$ cat src/rtl/if_id_queue_pkg.sv
// Shared CPU constants and the queue entry type for the fetch/decode boundary.
package if_id_queue_pkg;

    localparam int INSTR_W = 16;
    localparam int ADDR_W  = 16;

    localparam logic [3:0] HLT_OPC = 4'b1111;
    localparam logic [3:0] JAL_OPC = 4'b1101;

    localparam logic [INSTR_W-1:0] BUBBLE_INSTR_DEF = 16'h0000;

    typedef struct packed {
        logic [INSTR_W-1:0] instr;
        logic [ADDR_W-1:0]  pc;
    } entry_t;

endpackage

$ cat src/rtl/if_id_fifo_mem.sv
// DEPTH x {instr, pc} register array: one synchronous write port, asynchronous head read.
module if_id_fifo_mem
    import if_id_queue_pkg::*;
#(
    parameter int DEPTH = 2,
    parameter int AW    = $clog2(DEPTH)
) (
    input  logic          clk,
    input  logic          we,
    input  logic [AW-1:0] waddr,
    input  entry_t        wdata,
    input  logic [AW-1:0] raddr,
    output entry_t        rdata
);

    entry_t mem [DEPTH];

    always_ff @(posedge clk) begin
        if (we) begin
            mem[waddr] <= wdata;
        end
    end

    assign rdata = mem[raddr];

endmodule

$ cat src/rtl/if_id_queue.sv
// IF/ID decoupling FIFO between fetch and decode, with flush and halt intake freeze.
// Optional perf counters (stall_cnt, flush_cnt) under IF_ID_QUEUE_PERF_EN.
module if_id_queue
    import if_id_queue_pkg::*;
#(
    parameter int                 DEPTH        = 2,
    parameter logic [INSTR_W-1:0] BUBBLE_INSTR = BUBBLE_INSTR_DEF
) (
    input  logic               clk,
    input  logic               rst_n,
    input  logic [INSTR_W-1:0] in_instr,
    input  logic [ADDR_W-1:0]  in_pc,
    input  logic               in_valid,
    output logic               if_ready,
    input  logic               flush,
    input  logic               stall,
    output logic [INSTR_W-1:0] id_instr,
    output logic [ADDR_W-1:0]  id_pc1,
    output logic               id_valid,
`ifdef IF_ID_QUEUE_PERF_EN
    output logic [15:0]        stall_cnt,
    output logic [15:0]        flush_cnt,
`endif
    output logic               hlt_seen
);

    localparam int AW = $clog2(DEPTH);
    localparam int CW = AW + 1;

    logic [AW-1:0] wr_ptr, rd_ptr;
    logic [CW-1:0] count;
    logic          hlt_q;
    logic          enq, deq;
    entry_t        head;

    // Handshake: a word transfers on an edge where in_valid && if_ready (upstream side)
    // or id_valid && !stall (downstream side); flush cancels both transfers that cycle.
    assign if_ready = (count < CW'(DEPTH)) && !hlt_q;
    assign id_valid = (count != '0);
    assign enq      = in_valid && if_ready && !flush;
    assign deq      = id_valid && !stall && !flush;
    assign hlt_seen = hlt_q;

    if_id_fifo_mem #(.DEPTH(DEPTH), .AW(AW)) u_mem (
        .clk   (clk),
        .we    (enq && rst_n),
        .waddr (wr_ptr),
        .wdata ('{instr: in_instr, pc: in_pc}),
        .raddr (rd_ptr),
        .rdata (head)
    );

    always_ff @(posedge clk) begin
        if (!rst_n || flush) begin
            wr_ptr <= '0;
            rd_ptr <= '0;
            count  <= '0;
            hlt_q  <= 1'b0;
        end else begin
            if (enq) begin
                wr_ptr <= wr_ptr + AW'(1);
                if (in_instr[15:12] == HLT_OPC) begin
                    hlt_q <= 1'b1;
                end
            end
            if (deq) begin
                rd_ptr <= rd_ptr + AW'(1);
            end
            if (enq && !deq) begin
                count <= count + CW'(1);
            end else if (!enq && deq) begin
                count <= count - CW'(1);
            end
        end
    end

    // Empty queue reads as pc 0 so id_pc1 is a defined 16'h0001 rather than stale storage.
    assign id_instr = id_valid ? head.instr : BUBBLE_INSTR;
    assign id_pc1   = (id_valid ? head.pc : '0) + ADDR_W'(1);

`ifdef IF_ID_QUEUE_PERF_EN
    always_ff @(posedge clk) begin
        if (!rst_n) begin
            stall_cnt <= '0;
            flush_cnt <= '0;
        end else begin
            if (id_valid && stall && stall_cnt != 16'hFFFF) begin
                stall_cnt <= stall_cnt + 16'd1;
            end
            if (flush && flush_cnt != 16'hFFFF) begin
                flush_cnt <= flush_cnt + 16'd1;
            end
        end
    end
`endif

endmodule
$ cat config.mk
export PLATFORM = ihp-sg13g2
export DESIGN_NAME = if_id_queue
export DESIGN_NICKNAME = d
export VERILOG_FILES = /design/src/rtl/if_id_queue_pkg.sv /design/src/rtl/if_id_fifo_mem.sv /design/src/rtl/if_id_queue.sv
export SDC_FILE = /design/constraint.sdc
export NUM_CORES = 1
export LEC_CHECK = 0
export ABC_AREA = 1
export BUFFER_PORTS_ARGS = -buffer_cell sg13g2_buf_2
export CAP_MARGIN = 20
export CORE_UTILIZATION = 45
export CTS_CLUSTER_DIAMETER = 50
export DETAILED_ROUTE_END_ITERATION = 10
export PLACE_DENSITY = 0.71
export SYNTH_ARGS = -nofsm -noshare
export SYNTH_HDL_FRONTEND = slang
export SYNTH_SLANG_ARGS = --single-unit
$ cat constraint.sdc
create_clock -name clk -period 1.7 [get_ports clk]
set_clock_uncertainty 0.05 [all_clocks]
set_input_delay 0.17 -clock clk [delete_from_list [all_inputs] [get_ports clk]]
set_output_delay 0.17 -clock clk [all_outputs]
set_load 0.005 [all_outputs]
$ cat ihp-sg13g2_excerpts/config.mk
# From ihp-sg13g2/config.mk (excerpt)
# A value set with ?= is a default, which the design's own settings replace.
export DONT_USE_CELLS += \
sg13g2_lgcp_1 \
sg13g2_sighold \
sg13g2_slgcp_1 \
sg13g2_dfrbp_2
export IO_PLACER_V ?= Metal2
export IO_PLACER_H ?= Metal3
export CORE_MARGIN ?= 17.5
export PLACE_DENSITY ?= 0.65
export MIN_ROUTING_LAYER    ?= Metal2
export MAX_ROUTING_LAYER    ?= Metal5
$ cat ihp-sg13g2_excerpts/tech.lef
# From ihp-sg13g2/lef/sg13g2_tech.lef (excerpt)
LAYER Metal1
  TYPE ROUTING ;
  DIRECTION HORIZONTAL ;
  PITCH 0.42 ;
  WIDTH 0.16 ;
END Metal1
LAYER Metal2
  TYPE ROUTING ;
  DIRECTION VERTICAL ;
  PITCH 0.48 ;
  WIDTH 0.20 ;
END Metal2
LAYER Metal3
  TYPE ROUTING ;
  DIRECTION HORIZONTAL ;
  PITCH 0.42 ;
  WIDTH 0.20 ;
END Metal3
LAYER Metal4
  TYPE ROUTING ;
  DIRECTION VERTICAL ;
  PITCH 0.48 ;
  WIDTH 0.20 ;
END Metal4
LAYER Metal5
  TYPE ROUTING ;
  DIRECTION HORIZONTAL ;
  PITCH 0.42 ;
  WIDTH 0.20 ;
END Metal5
# From ihp-sg13g2/lef/sg13g2_stdcell.lef (excerpt)
SITE CoreSite
  CLASS CORE ;
  SIZE 0.48 BY 3.78 ;
END CoreSite
$ cat ihp-sg13g2_excerpts/setRC.tcl
# From ihp-sg13g2/setRC.tcl (excerpt)
# kohm/um and pF/um, for estimates until the routed wires are extracted.
set_layer_rc -layer Metal2 -resistance 2.53519E-03 -capacitance 1.69121E-04
set_layer_rc -layer Metal3 -resistance 1.54329E-03 -capacitance 1.82832E-04
set_layer_rc -layer Metal4 -resistance 6.31424E-04 -capacitance 1.66454E-04
set_layer_rc -layer Metal5 -resistance 6.84051E-04 -capacitance 8.57431E-05
set_wire_rc -signal -resistance 2.07259E-03 -capacitance 1.73072E-04
set_wire_rc -clock -resistance 2.48603E-03 -capacitance 1.44812E-04
$ cat ihp-sg13g2_excerpts/cells.lib
/* Excerpt of the cell library that the flow read, with its values unchanged. Cells: for some kinds
   of gate, the type with the most instances after synthesis of the first run. Some cells of the
   worst setup path after synthesis of the first run are included. Delay tables are given for some
   arcs of that path. Other cells, attributes and tables are omitted. */
/* ihp-sg13g2/lib/sg13g2_stdcell_typ_1p20V_25C.lib */
library (sg13g2_stdcell_typ_1p20V_25C) {
  delay_model : table_lookup;
  capacitive_load_unit (1,pf);
  leakage_power_unit : "1pW";
  time_unit : "1ns";
  voltage_unit : "1V";
  nom_temperature : 25;
  nom_voltage : 1.2;
  operating_conditions (sg13g2_stdcell_typ_1p20V_25C) {
    process : 1;
    temperature : 25;
    voltage : 1.2;
  }
  lu_table_template (TIMING_DELAY_7x7ds1) {
    variable_1 : input_net_transition;
    variable_2 : total_output_net_capacitance;
  }
  cell (sg13g2_dfrbpq_1) {
    area : 48.9888;
    cell_leakage_power : 510.516;
    pin (Q) {
      direction : "output";
      function : "IQ";
      max_capacitance : 0.3;
    }
    pin (CLK) {
      direction : "input";
      capacitance : 0.00276968;
    }
    pin (D) {
      direction : "input";
      capacitance : 0.00141962;
    }
    pin (RESET_B) {
      direction : "input";
      capacitance : 0.00508666;
    }
    ff (IQ,IQN) {
      clear : "RESET_B'";
      clocked_on : "CLK";
      next_state : "D";
    }
  }
  cell (sg13g2_nand2_1) {
    area : 7.2576;
    cell_leakage_power : 81.2456;
    pin (Y) {
      direction : "output";
      function : "!(A*B)";
      max_capacitance : 0.3;
      timing () {
        related_pin : "A";
        timing_sense : negative_unate;
        timing_type : combinational;
        cell_rise (TIMING_DELAY_7x7ds1) {
          index_1 ("0.0186, 0.0966, 0.174, 0.3294, 0.6408, 1.263, 2.5074");
          index_2 ("0.001, 0.0234, 0.039, 0.0648, 0.108, 0.18, 0.3");
          values ( \
            "0.022718, 0.0868603, 0.130096, 0.20142, 0.320847, 0.520133, 0.85146", \
            "0.0437056, 0.129513, 0.174291, 0.246105, 0.365471, 0.565524, 0.89649", \
            "0.0541793, 0.163308, 0.213434, 0.287968, 0.407899, 0.606988, 0.938816", \
            "0.0673349, 0.215685, 0.278617, 0.36541, 0.493274, 0.695091, 1.0268", \
            "0.0822709, 0.29173, 0.37664, 0.49014, 0.644312, 0.865312, 1.20561", \
            "0.0964593, 0.388683, 0.511224, 0.665425, 0.871485, 1.1448, 1.53076", \
            "0.10454, 0.507495, 0.681373, 0.905076, 1.19194, 1.56387, 2.05647" \
          );
        }
      }
    }
    pin (A) {
      direction : "input";
      capacitance : 0.00288593;
    }
    pin (B) {
      direction : "input";
      capacitance : 0.00297812;
    }
  }
  cell (sg13g2_nor3_2) {
    area : 16.3296;
    pin (Y) {
      direction : "output";
      function : "!(A+B+C)";
      max_capacitance : 0.6;
      timing () {
        related_pin : "C";
        timing_sense : negative_unate;
        timing_type : combinational;
        cell_rise (TIMING_DELAY_7x7ds1) {
          index_1 ("0.0186, 0.0966, 0.174, 0.3294, 0.6408, 1.263, 2.5074");
          index_2 ("0.001, 0.0468, 0.078, 0.1296, 0.216, 0.36, 0.6");
          values ( \
            "0.0462979, 0.253526, 0.390759, 0.617562, 0.997037, 1.62928, 2.68308", \
            "0.0695274, 0.282839, 0.420789, 0.648393, 1.02916, 1.66096, 2.71514", \
            "0.0837911, 0.313448, 0.451341, 0.678827, 1.05892, 1.69223, 2.74592", \
            "0.103388, 0.372808, 0.514885, 0.74282, 1.1224, 1.75539, 2.80949", \
            "0.131708, 0.469908, 0.631673, 0.872589, 1.25616, 1.88833, 2.94145", \
            "0.171893, 0.606864, 0.806901, 1.08925, 1.50625, 2.1514, 3.20189", \
            "0.229713, 0.794729, 1.05377, 1.40776, 1.91268, 2.63493, 3.73142" \
          );
        }
      }
    }
    pin (A) {
      direction : "input";
      capacitance : 0.00575969;
    }
    pin (B) {
      direction : "input";
      capacitance : 0.0057518;
    }
    pin (C) {
      direction : "input";
      capacitance : 0.00557185;
    }
  }
  cell (sg13g2_o21ai_1) {
    area : 9.072;
    cell_leakage_power : 126.64;
    pin (Y) {
      direction : "output";
      function : "!((A1+A2)*B1)";
      max_capacitance : 0.3;
    }
    pin (A1) {
      direction : "input";
      capacitance : 0.00337155;
    }
    pin (A2) {
      direction : "input";
      capacitance : 0.0033406;
    }
    pin (B1) {
      direction : "input";
      capacitance : 0.00320963;
    }
  }
}
# The excerpt's cells in the synthesized netlist of the first run

Cells by type:

| cell type        | number | total area (sq um) |
|---|---|---|
| o21ai_1          | 91     | 825.6 |
| nand2_1          | 79     | 573.4 |
| dfrbpq_1         | 70     | 3,429.2 |
| nor3_2           | 3      | 49.0 |
| other types (17) | 184    | 1,464.2 |
| all cells        | 427    | 6,341.3 |

# Cell delays on the worst setup path before layout of the first run

OpenSTA, ideal clock, no wires.

Kind: reg2out
Clock arrival at the launching flip-flop: 0.0000 ns

Arc by arc:

| cell type | pins     | edges        | input transition (ns) | output load (pF) | cell delay (ns) | arrival at the output (ns) |
|---|---|---|---|---|---|---|
| dfrbpq_1  | CLK -> Q | rise -> rise | 0.0000                | 0.0173           | 0.1948          | 0.1948 |
| buf_16    | A -> X   | rise -> rise | 0.0798                | 0.0715           | 0.0997          | 0.2945 |
| nand2_1   | A -> Y   | rise -> fall | 0.0341                | 0.0055           | 0.0542          | 0.3487 |
| nand2_2   | B -> Y   | fall -> rise | 0.0458                | 0.0066           | 0.0420          | 0.3907 |
| nand3_1   | B -> Y   | rise -> fall | 0.0320                | 0.0158           | 0.1484          | 0.5391 |
| nor3_2    | C -> Y   | fall -> rise | 0.1528                | 0.0140           | 0.1440          | 0.6831 |
| nand4_1   | A -> Y   | rise -> fall | 0.1396                | 0.0159           | 0.2225          | 0.9056 |
| nor3_2    | C -> Y   | fall -> rise | 0.2154                | 0.0170           | 0.1730          | 1.0786 |
| nand4_1   | A -> Y   | rise -> fall | 0.1651                | 0.0133           | 0.2092          | 1.2878 |
| nor2_1    | B -> Y   | fall -> rise | 0.1940                | 0.0059           | 0.1104          | 1.3982 |
| nand3_1   | A -> Y   | rise -> fall | 0.0955                | 0.0028           | 0.0812          | 1.4794 |
| nand2_1   | A -> Y   | fall -> rise | 0.0618                | 0.0029           | 0.0409          | 1.5202 |
| nand2_1   | A -> Y   | rise -> fall | 0.0312                | 0.0050           | 0.0512          | 1.5714 |

Data arrival time: 1.5714 ns
Required time: 1.4800 ns
Slack: -0.0914 ns

==> results.txt, run 1 <==
outcome = finished, violations left
failing checks = max-fanout violations, negative setup slack
RD Place Congestion = 0.499
FF+latch area = 3430 um2
Tot GR Track Use = 0.0730
top cells by count, synth = o21ai_1, nand2_1, dfrbpq_1, inv_1, a21oi_1
Crit path top cell by count = nor3_2
Gate power share = 0.093
Hold Fails Final Rpt = 0
Primary FF master, synth = dfrbpq_1
placed cell area = 7660 um2
post-route setup TNS = -2.24 ns
DP Wirelength = 9260 um
utilization after layout = 0.634
Routed Metal4 length = 281 um
critical path capture point type = primary output
Critical Path End = id_pc1[15]
Via Count = 3,240
Inserted Clock Buffers = 17
final WL = 12,300 um
PwrDens = 488 nW/um2
Initial Util = 0.458
number of remaining DRC errors = 0
Synth Instances = 427
critical path's slowest cell = dfrbpq_2
crit path DAT = 1.84 ns
syn avg cell area = 14.9 um2
Clock Tree Buf Depth = 2
Via density = 4.88
fraction of layout cells with a size suffix above 1 = 0.182
sw frac = 0.181
Net Sw Power = 778 uW
Slew headroom = 0.884
register area share after synthesis = 0.541
GR Overflow Total = 0
count leader, synth = o21ai_1
RSZ-0062 raised after global routing = true
Worst Max-Slew Pin Slew = 0.291 ns
RR Startpoint = count[0]$_SDFFE_PP0P_
class of the most critical setup path = flip-flop to primary output
Worst Path Required = 1.48 ns
initial antenna violation count = 0
Clk Tree Root Cell = buf_4
Yosys warnings = 1
Worst-Skew Late Latency = 0.33 ns
dpl ws = -0.0287 ns
Metal2 WL = 6820 um
multi-input logic area = 2310 um2
DRT iter0 DRCs = 171
Tapcells = 0
leading area contributor after synthesis = dfrbpq_1
Cell Chain, Critical Path = inv_16 > nand2b_1 > nand3_1 > nor3_2 > nand4_1 > nor3_2 > nand4_1 > buf_2 > nor3_2 > nand3_1 > nand2_1 > buf_2
hold slack = 0.00754 ns
Die H = 154 um
Crit path depth = 12
R2R Setup Slk = 0.16 ns
H-tree depth = 4
Area Overhead vs Synth = 38.4%
Final Total Pwr = 4.28 mW
CP max stage delay = 0.28 ns
fmax = 484 MHz
core area = 13,800 um2
Worst-path clk slew = 0.04 ns
routed length on Metal3 = 5190 um
top post-synthesis cells by area = dfrbpq_1, o21ai_1, nand2_1, inv_1, a21oi_1
Seq pwr share = 0.617
port bufs = 71
drt wl/cell = 18.5 um
design area = 8780 um2
Top-Level Pins = 72
pin count of the biggest net entering global routing = 17
max cap viols = 0
unique cell type count in the Yosys netlist = 21
Core Rows = 31
Fillers = 738
cell area after synthesis = 6340 um2
Cell Int Power = 3.51 mW
TritonRoute pass-1 iters = 4
clock power share = 0.290
ANT cells = 0
max-fanout violation count = 1
Bufs and invs on worst path = 3
#FFs+latches synth = 70
minimum clock period = 2.06 ns
DIE AREA = 23,600 um2
static leakage = 368 nW
Worst Reg-to-Reg Cells = 12
Max Slew Vio Count = 0
CP max FO = 7
first-pass GRT wire length = 19,700 um
number of global-route vias before repair = 3,385
Final ANT Viol Nets = 0
worst hold path class = primary input to flip-flop
setup ws final = -0.365 ns
Final setup viols = 10
Die Wd = 154 um
CTS sink cnt = 70
Layout Nets = 688
Placed Cells = 594
reg-to-reg endpoint = count[1]$_SDFFE_PP0P_
Final Cycle Share = 1.21
CP top delay family = simple AND/OR/NAND/NOR gates
Peak VDD IR = 0.0135 V
TritonCTS clock tree = done
Synth top area share = 0.541
Setup crit start kind = flip-flop
Final Non-Filler Cells = 664
-- area by class of cell --
class,count,area share
clock inverter,10,0.00620
timing repair buffer,159,0.186
multi-input combinational,262,0.263
tie,70,0.0579
sequential,70,0.391
clock buffer,22,0.0488
inverter,71,0.0473
-- power by group through the flow --
stage	registers, mW	logic, mW	clock network (mW)
floorplan	2.63	0.236	0
global placement	2.66	0.334	0
detailed placement	2.67	0.346	0
CTS	2.64	0.393	1.27
global route	2.66	0.463	1.35
finish	2.64	0.401	1.24
-- layer usage --
metal   GRT usage  vias to the layer above  part of all wire
Metal1          -                     1803                 -
Metal2      0.188                     1392              0.55
Metal3      0.113                       45              0.42
Metal4          0                        0             0.023
Metal5          0                        -                 0
-- registers in the layout, summed over array words and instances (netlist names), named ones only --
signal     count
hlt_seen       1
u_mem.mem     64
count          2
wr_ptr         1
rd_ptr         1
-- cells in the final DEF (no fill, tap or decap), types with 18 or more instances in the layout --
cell type      netlist  routed
inv_1               70      80
o21ai_1             91      91
buf_8                0      18
buf_2                1      83
tiehi                1      70
buf_1               21      46
nor2_1              19      18
dlygate4sd3_1        0      30
a21oi_1             30      30
nand2_1             79      75
dfrbpq_1            70      69
-- worst reg2reg max path, delay by kind of cell (launching register included) --
kind                   cells  stage delay, ns
AND/OR/NAND/NOR            5            0.53
buffers and inverters      5            0.47
flip-flops                 1            0.19
AO/OA/AOI/OAI              2            0.18
-- what timing repair did --
action | 4_1_cts | 5_1_grt
pin swaps | 4 | 5
hold endpoints to repair | 52 | 0
hold buffers | 30 | 0
resized for setup | 6 | 16
setup buffers | 7 | 8
setup endpoints to repair | 17 | 25
-- worst min-delay path by stage --
stage,start,end,slack [ns],cells past startpoint
final,in_instr[14],u_mem.mem[0][30]$_DFFE_PP_,0.008,3
after CTS,in_instr[14],u_mem.mem[0][30]$_DFFE_PP_,0.006,3
after global placement,u_mem.mem[0][16]$_DFFE_PP_,u_mem.mem[0][16]$_DFFE_PP_,0.23,2
after floorplan,u_mem.mem[0][2]$_DFFE_PP_,u_mem.mem[0][2]$_DFFE_PP_,0.22,2
after global routing,in_instr[14],u_mem.mem[0][30]$_DFFE_PP_,0.004,3
after detailed placement,u_mem.mem[0][29]$_DFFE_PP_,u_mem.mem[0][29]$_DFFE_PP_,0.23,2
-- logic make-up (layout without fill, tap and decap cells) --
group | after synthesis | count (layout) | synth area share
simple gates | 132 | 132 | 0.166
compound gates | 121 | 121 | 0.173
buf+inv | 94 | 262 | 0.0981
flops | 70 | 70 | 0.541
xor+xnor | 9 | 9 | 0.0206
other cells | 1 | 70 | 0.00114
(Power assumes the default switching activity.)
==> run 2, diff against run 1 <==
--- a/config.mk
+++ b/config.mk
@@ -11,7 +11,7 @@
 export CORE_UTILIZATION = 45
 export CTS_CLUSTER_DIAMETER = 50
 export DETAILED_ROUTE_END_ITERATION = 10
-export PLACE_DENSITY = 0.71
+export PLACE_DENSITY = 0.68
 export SYNTH_ARGS = -nofsm -noshare
 export SYNTH_HDL_FRONTEND = slang
 export SYNTH_SLANG_ARGS = --single-unit
==> constraint.sdc (replaced) <==
create_clock -name clk -period 2.45 [get_ports clk]
set_clock_uncertainty 0.05 [all_clocks]
set_input_delay 0.245 -clock clk [delete_from_list [all_inputs] [get_ports clk]]
set_output_delay 0.245 -clock clk [all_outputs]
set_load 0.005 [all_outputs]
==> run 2 against run 1 <==
Against the previous run:
- the flow finishes with violations (max-fanout violations)
- via count fell by 6.3%
- combinational power down 40%
- first-iteration DRC count fell by 27%
- power down 32%
- core utilization fell by 5.2 points
- non-clock buffer count decreased by 48
- highest routed layer unchanged
- critical endpoint unchanged
- routed wire length shrank 6.4%
- count of clock-buffer cells in the layout is 5 lower
- worst setup slack improved by 0.52 ns
==> results.txt, run 2 (same netlist as run 1, synthesis figures left out) <==
DIE AREA = 23,600 um2 (unchanged)
most frequent cells in the layout = o21ai_1, inv_1, nand2_1 (was o21ai_1, buf_2, inv_1)
TritonCTS clock tree = done (unchanged)
Final ANT Viol Nets = 0 (unchanged)
number of global-route vias before repair = 3,139 (was 3,385)
Top-Level Pins = 72 (unchanged)
Layout Nets = 640 (was 688)
Final Non-Filler Cells = 611 (was 664)
Tapcells = 0 (unchanged)
Hold Fails Final Rpt = 0 (unchanged)
Setup crit start kind = flip-flop (unchanged)
crit path DAT = 2.00 ns (was 1.84 ns)
utilization after layout = 0.582 (was 0.634)
fraction of layout cells with a size suffix above 1 = 0.173 (was 0.182)
Clock Tree Buf Depth = 2 (unchanged)
critical path's slowest cell = dfrbpq_2 (unchanged)
Placed Cells = 577 (was 594)
CP max FO = 7 (unchanged)
DRT iter0 DRCs = 125 (was 171)
Final Cycle Share = 0.935
critical path capture point type = primary output (unchanged)
static leakage = 390 nW (was 368 nW)
Final Total Pwr = 2.90 mW (was 4.28 mW)
minimum clock period = 2.29 ns
Fillers = 819 (was 738)
number of remaining DRC errors = 0 (unchanged)
outcome = finished, violations left (unchanged)
Regs by FF count = u_mem.mem (64), count (2) (unchanged)
max reg flops = 64 (unchanged)
Tot GR Track Use = 0.0676 (was 0.0730)
CP max stage delay = 0.24 ns (was 0.28 ns)
class of the most critical setup path = flip-flop to primary output (unchanged)
Clk Tree Root Cell = buf_4 (unchanged)
Die Wd = 154 um (unchanged)
Core Rows = 31 (unchanged)
drt wl/cell = 18.8 um (was 18.5 um)
PwrDens = 360 nW/um2 (was 488 nW/um2)
CTS sink cnt = 70 (unchanged)
Die H = 154 um (unchanged)
port bufs = 71 (unchanged)
Cell Chain, Critical Path = buf_2 > nand2b_1 > nand3_1 > nor3_2 > nand4_1 > nor3_2 > nand4_1 > buf_2 > nor2_1 > nand3_1 > nand2_1 > nand2_1 > buf_2 (was inv_16 > nand2b_1 > nand3_1 > nor3_2 > nand4_1 > nor3_2 > nand4_1 > buf_2 > nor3_2 > nand3_1 > nand2_1 > buf_2)
commonest non-fill, non-tap cell in the layout = o21ai_1 (unchanged)
Via density = 4.97 (was 4.88)
Via Count = 3,037 (was 3,240)
pin count of the biggest net entering global routing = 17 (unchanged)
ANT cells = 0 (unchanged)
Area Overhead vs Synth = 27.0% (was 38.4%)
Worst-path clk slew = 0.03 ns (was 0.04 ns)
RD Place Congestion = 0.504 (was 0.499)
Worst Path Required = 2.15 ns (was 1.48 ns)
first-pass GRT wire length = 18,200 um (was 19,700 um)
Max Slew Vio Count = 0 (unchanged)
hold slack = 0.0484 ns (was 0.00754 ns)
Peak VDD IR = 0.00745 V (was 0.0135 V)
worst hold path class = primary input to flip-flop (unchanged)
Slew headroom = 0.873 (was 0.884)
core area = 13,800 um2 (unchanged)
fmax = 437 MHz
Crit path top cell by count = buf_2 (was nor3_2)
Reg with most FFs = u_mem.mem (unchanged)
initial antenna violation count = 0 (unchanged)
Initial Util = 0.458 (unchanged)
max-fanout violation count = 1 (unchanged)
GR Overflow Total = 0 (unchanged)
DP Wirelength = 9020 um (was 9260 um)
final WL = 11,500 um (was 12,300 um)
failing checks = max-fanout violations (was max-fanout violations, negative setup slack)
Inserted Clock Buffers = 17 (unchanged)
TritonRoute pass-1 iters = 5 (was 4)
Final setup viols = 0 (was 10)
Worst-Skew Late Latency = 0.33 ns (about the same)
max cap viols = 0 (unchanged)
H-tree depth = 4 (unchanged)
Worst Max-Slew Pin Slew = 0.319 ns (was 0.291 ns)
==> run 2: cell count changes in the layout (fill, tap and decap cells not counted), moves of 4 or more <==
cell           previous run  this run
buf_1                    46        34
nand2_1                  75        79
buf_2                    83        75
nand2_2                   8         4
dlygate4sd3_1            30         0
==> run 2: worst paths after layout <==
check                              from                    endpoint  slack [ns]  cells after the start
min                           in_pc[11]  u_mem.mem[0][11]$_DFFE_PP_        0.05                      3
min reg2reg  u_mem.mem[0][24]$_DFFE_PP_  u_mem.mem[0][24]$_DFFE_PP_        0.24                      2
max reg2reg       hlt_seen$_SDFFE_PP0P_  u_mem.mem[0][15]$_DFFE_PP_        0.99                      8
max                           flip-flop                  id_pc1[15]        0.16                     13
==> run 2: critical path, delay by kind of cell (launching register included) <==
kind | cells | cell delay [ns]
DFF | 1 | 0.24
buffers and inverters | 3 | 0.33
and+or+nand+nor | 10 | 1.07
==> run 2: layout make-up <==
cell class	count	area, um2	share of cell area
Clock buffer	17	392	0.0487
Clock inverter	10	54.4	0.00676
Inverter	71	417	0.0518
Multi-Input combinational cell	262	2290	0.285
Sequential cell	70	3430	0.426
Tie cell	70	508	0.0631
Timing Repair Buffer	111	956	0.119
==> run 2: power breakdown <==
group          internal [mW]  switching (mW)
clock network          0.504           0.323
registers               1.77          0.0585
logic                  0.103           0.138
total                   2.38           0.519
==> run 2: layer usage <==
layer	GRT usage	share of wire	wire [um]	up-vias
Metal1	-	-	-	1705
Metal2	0.171	0.54	6250	1291
Metal3	0.107	0.44	5090	41
Metal4	0	0.014	164	0
Metal5	0	0	0	-
==> run 2: per-stage QoR <==
| stage | instance area (um2) | setup TNS (ns) | worst slack, ns |
|---|---|---|---|
| finish | 8050 | 0 | 0.159 |
| detailed placement | 7520 | 0 | 0.147 |
| CTS | 8000 | 0 | 0.0177 |
| floorplan | 6840 | 0 | 0.584 |
| global placement | 7520 | 0 | 0.243 |
| global route | 8050 | -0.0571 | -0.0511 |
==> run 2: what timing repair did <==
| item | in CTS | in global routing |
|---|---|---|
| setup buffers | 4 | 3 |
| hold buffers | 0 | 0 |
| pin swaps | 3 | 4 |
| setup endpoints to repair | 4 | 6 |
| gates cloned | 0 | 0 |
| gates resized for setup | 0 | 11 |
==> run 3, diff against run 2 <==
--- a/config.mk
+++ b/config.mk
@@ -8,10 +8,12 @@
 export ABC_AREA = 1
 export BUFFER_PORTS_ARGS = -buffer_cell sg13g2_buf_2
 export CAP_MARGIN = 20
+export CORE_MARGIN = 18
 export CORE_UTILIZATION = 45
 export CTS_CLUSTER_DIAMETER = 50
 export DETAILED_ROUTE_END_ITERATION = 10
 export PLACE_DENSITY = 0.68
+export SLEW_MARGIN = 10
 export SYNTH_ARGS = -nofsm -noshare
 export SYNTH_HDL_FRONTEND = slang
 export SYNTH_SLANG_ARGS = --single-unit
==> run 3 against run 2 <==
Against the previous run:
- count of clock-buffer cells in the layout stayed put
- die area is 1.3% higher
- the run still ends with max-fanout violations unresolved
- power is 0.16% higher
- final cell count is 1.5% higher
- sequential power hardly changed
==> results.txt, run 3 (same netlist as run 1, synthesis figures left out) <==
Setup crit start kind = flip-flop (unchanged)
class of the most critical setup path = flip-flop to primary output (unchanged)
fraction of layout cells with a size suffix above 1 = 0.171 (was 0.173)
commonest non-fill, non-tap cell in the layout = o21ai_1 (unchanged)
Final setup viols = 0 (unchanged)
pin count of the biggest net entering global routing = 17 (unchanged)
CTS sink cnt = 70 (unchanged)
Layout Nets = 649 (was 640)
PwrDens = 357 nW/um2 (was 360 nW/um2)
failing checks = max-fanout violations (unchanged)
ANT cells = 0 (unchanged)
TritonCTS clock tree = done (unchanged)
TritonRoute pass-1 iters = 4 (was 5)
max cap viols = 0 (unchanged)
Inserted Clock Buffers = 17 (unchanged)
static leakage = 387 nW (was 390 nW)
crit path DAT = 2.03 ns (was 2.00 ns)
CP max stage delay = 0.20 ns (was 0.24 ns)
Area Overhead vs Synth = 28.3% (was 27.0%)
drt wl/cell = 19.0 um (was 18.8 um)
Clock Tree Buf Depth = 2 (unchanged)
Tot GR Track Use = 0.0690 (was 0.0676)
RD Place Congestion = 0.495 (was 0.504)
post-route setup TNS = 0 ns (unchanged)
minimum clock period = 2.32 ns (was 2.29 ns)
critical path capture point type = primary output (unchanged)
Tapcells = 0 (unchanged)
outcome = finished, violations left (unchanged)
Initial Util = 0.458 (unchanged)
max-fanout violation count = 1 (unchanged)
initial antenna violation count = 0 (unchanged)
most frequent cells in the layout = o21ai_1, inv_1, nand2_1 (unchanged)
Die Wd = 155 um (was 154 um)
placed cell area = 7520 um2 (unchanged)
critical path's slowest cell = dfrbpq_2 (unchanged)
Max Slew Vio Count = 0 (unchanged)
Crit path top cell by count = buf_2 (unchanged)
DIE AREA = 23,900 um2 (was 23,600 um2)
Final Cycle Share = 0.948 (was 0.935)
Cell Chain, Critical Path = buf_8 > inv_16 > buf_1 > o21ai_1 > a21oi_2 > nand4_1 > buf_2 > nor3_2 > nand4_1 > buf_2 > nor3_2 > nand3_1 > nand2_1 > buf_2 (was buf_2 > nand2b_1 > nand3_1 > nor3_2 > nand4_1 > nor3_2 > nand4_1 > buf_2 > nor2_1 > nand3_1 > nand2_1 > nand2_1 > buf_2)
Worst Max-Slew Pin Slew = 0.279 ns (was 0.319 ns)
dpl ws = 0.105 ns (was 0.147 ns)
Via Count = 3,061 (was 3,037)
H-tree depth = 4 (unchanged)
R2R Setup Slk = 1.07 ns (was 0.99 ns)
DP Wirelength = 9090 um (was 9020 um)
port bufs = 71 (unchanged)
Die H = 155 um (was 154 um)
number of remaining DRC errors = 0 (unchanged)
Worst-Skew Late Latency = 0.34 ns (was 0.33 ns)
Top-Level Pins = 72 (unchanged)
CP max FO = 7 (unchanged)
Worst Path Required = 2.15 ns (about the same)
Fillers = 821 (was 819)
max reg flops = 64 (unchanged)
Final Total Pwr = 2.90 mW (about the same)
DRT iter0 DRCs = 147 (was 125)
design area = 8130 um2 (was 8050 um2)
setup ws final = 0.128 ns (was 0.159 ns)
Final ANT Viol Nets = 0 (unchanged)
fmax = 431 MHz (was 437 MHz)
final WL = 11,800 um (was 11,500 um)
Regs by FF count = u_mem.mem (64), count (2) (unchanged)
FF+latch area = 3430 um2 (unchanged)
Reg with most FFs = u_mem.mem (unchanged)
Slew headroom = 0.889 (was 0.873)
Peak VDD IR = 0.00417 V (was 0.00745 V)
Clk Tree Root Cell = buf_4 (unchanged)
worst hold path class = primary input to flip-flop (unchanged)
multi-input logic area = 2300 um2 (was 2290 um2)
Worst-path clk slew = 0.03 ns (about the same)
Hold Fails Final Rpt = 0 (unchanged)
first-pass GRT wire length = 18,600 um (was 18,200 um)
Core Rows = 31 (unchanged)
hold_buf cts = 0 (unchanged)
Via density = 4.94 (was 4.97)
number of global-route vias before repair = 3,169 (was 3,139)
core area = 13,800 um2 (unchanged)
GR Overflow Total = 0 (unchanged)
==> run 3: critical path: cells and delay by family (launching register included) <==
| kind | cells | cell delay (ns) |
|---|---|---|
| AND/OR/NAND/NOR | 6 | 0.64 |
| buffers and inverters | 6 | 0.58 |
| AO/OA/AOI/OAI | 2 | 0.26 |
| flip-flops | 1 | 0.20 |
==> run 3: where the power goes <==
| group | total (mW) | switching (mW) | internal [mW] |
|---|---|---|---|
| clock | 0.829 | 0.324 | 0.504 |
| combinational | 0.244 | 0.140 | 0.104 |
| sequential | 1.83 | 0.0586 | 1.77 |
| total | 2.90 | 0.524 | 2.38 |
==> run 3: area by class of cell <==
class	count	share of cell area
Sequential cell	70	0.422
Multi-Input combinational cell	262	0.283
Timing Repair Buffer	120	0.126
Tie cell	70	0.0625
Inverter	71	0.0511
Clock buffer	17	0.0482
Clock inverter	10	0.00669
==> run 3: final timing paths <==
path	startpoint	end	cells after the start
setup / recovery	flip-flop	id_pc1[15]	14
hold / removal	in_instr[8]	u_mem.mem[1][24]$_DFFE_PP_	3
setup reg to reg	hlt_seen$_SDFFE_PP0P_	u_mem.mem[0][4]$_DFFE_PP_	7
hold reg to reg	u_mem.mem[0][18]$_DFFE_PP_	u_mem.mem[0][18]$_DFFE_PP_	2
==> run 3: layer usage <==
metal | part of all wire | wire length, um | track usage | up-vias
Metal5 | 0 | 0 | 0 | -
Metal3 | 0.43 | 5110 | 0.108 | 41
Metal4 | 0.017 | 195 | 0 | 0
Metal1 | - | - | - | 1718
Metal2 | 0.55 | 6490 | 0.177 | 1302
==> run 3: metrics by stage <==
| step | std cells | hold WS, ns | utilization |
|---|---|---|---|
| after floorplan | 496 | 0.216 | - |
| after global placement | 577 | 0.228 | 0.543 |
| after detailed placement | 577 | 0.232 | 0.543 |
| after CTS | 608 | 0.0352 | 0.578 |
| after global routing | 620 | 0.0165 | 0.588 |
| final | 620 | 0.0449 | 0.588 |
==> run 3: repair_timing <==
item	CTS	global route
setup buffers	4	12
setup endpoints to repair	4	6
resized for setup	2	6
pin swaps	3	3
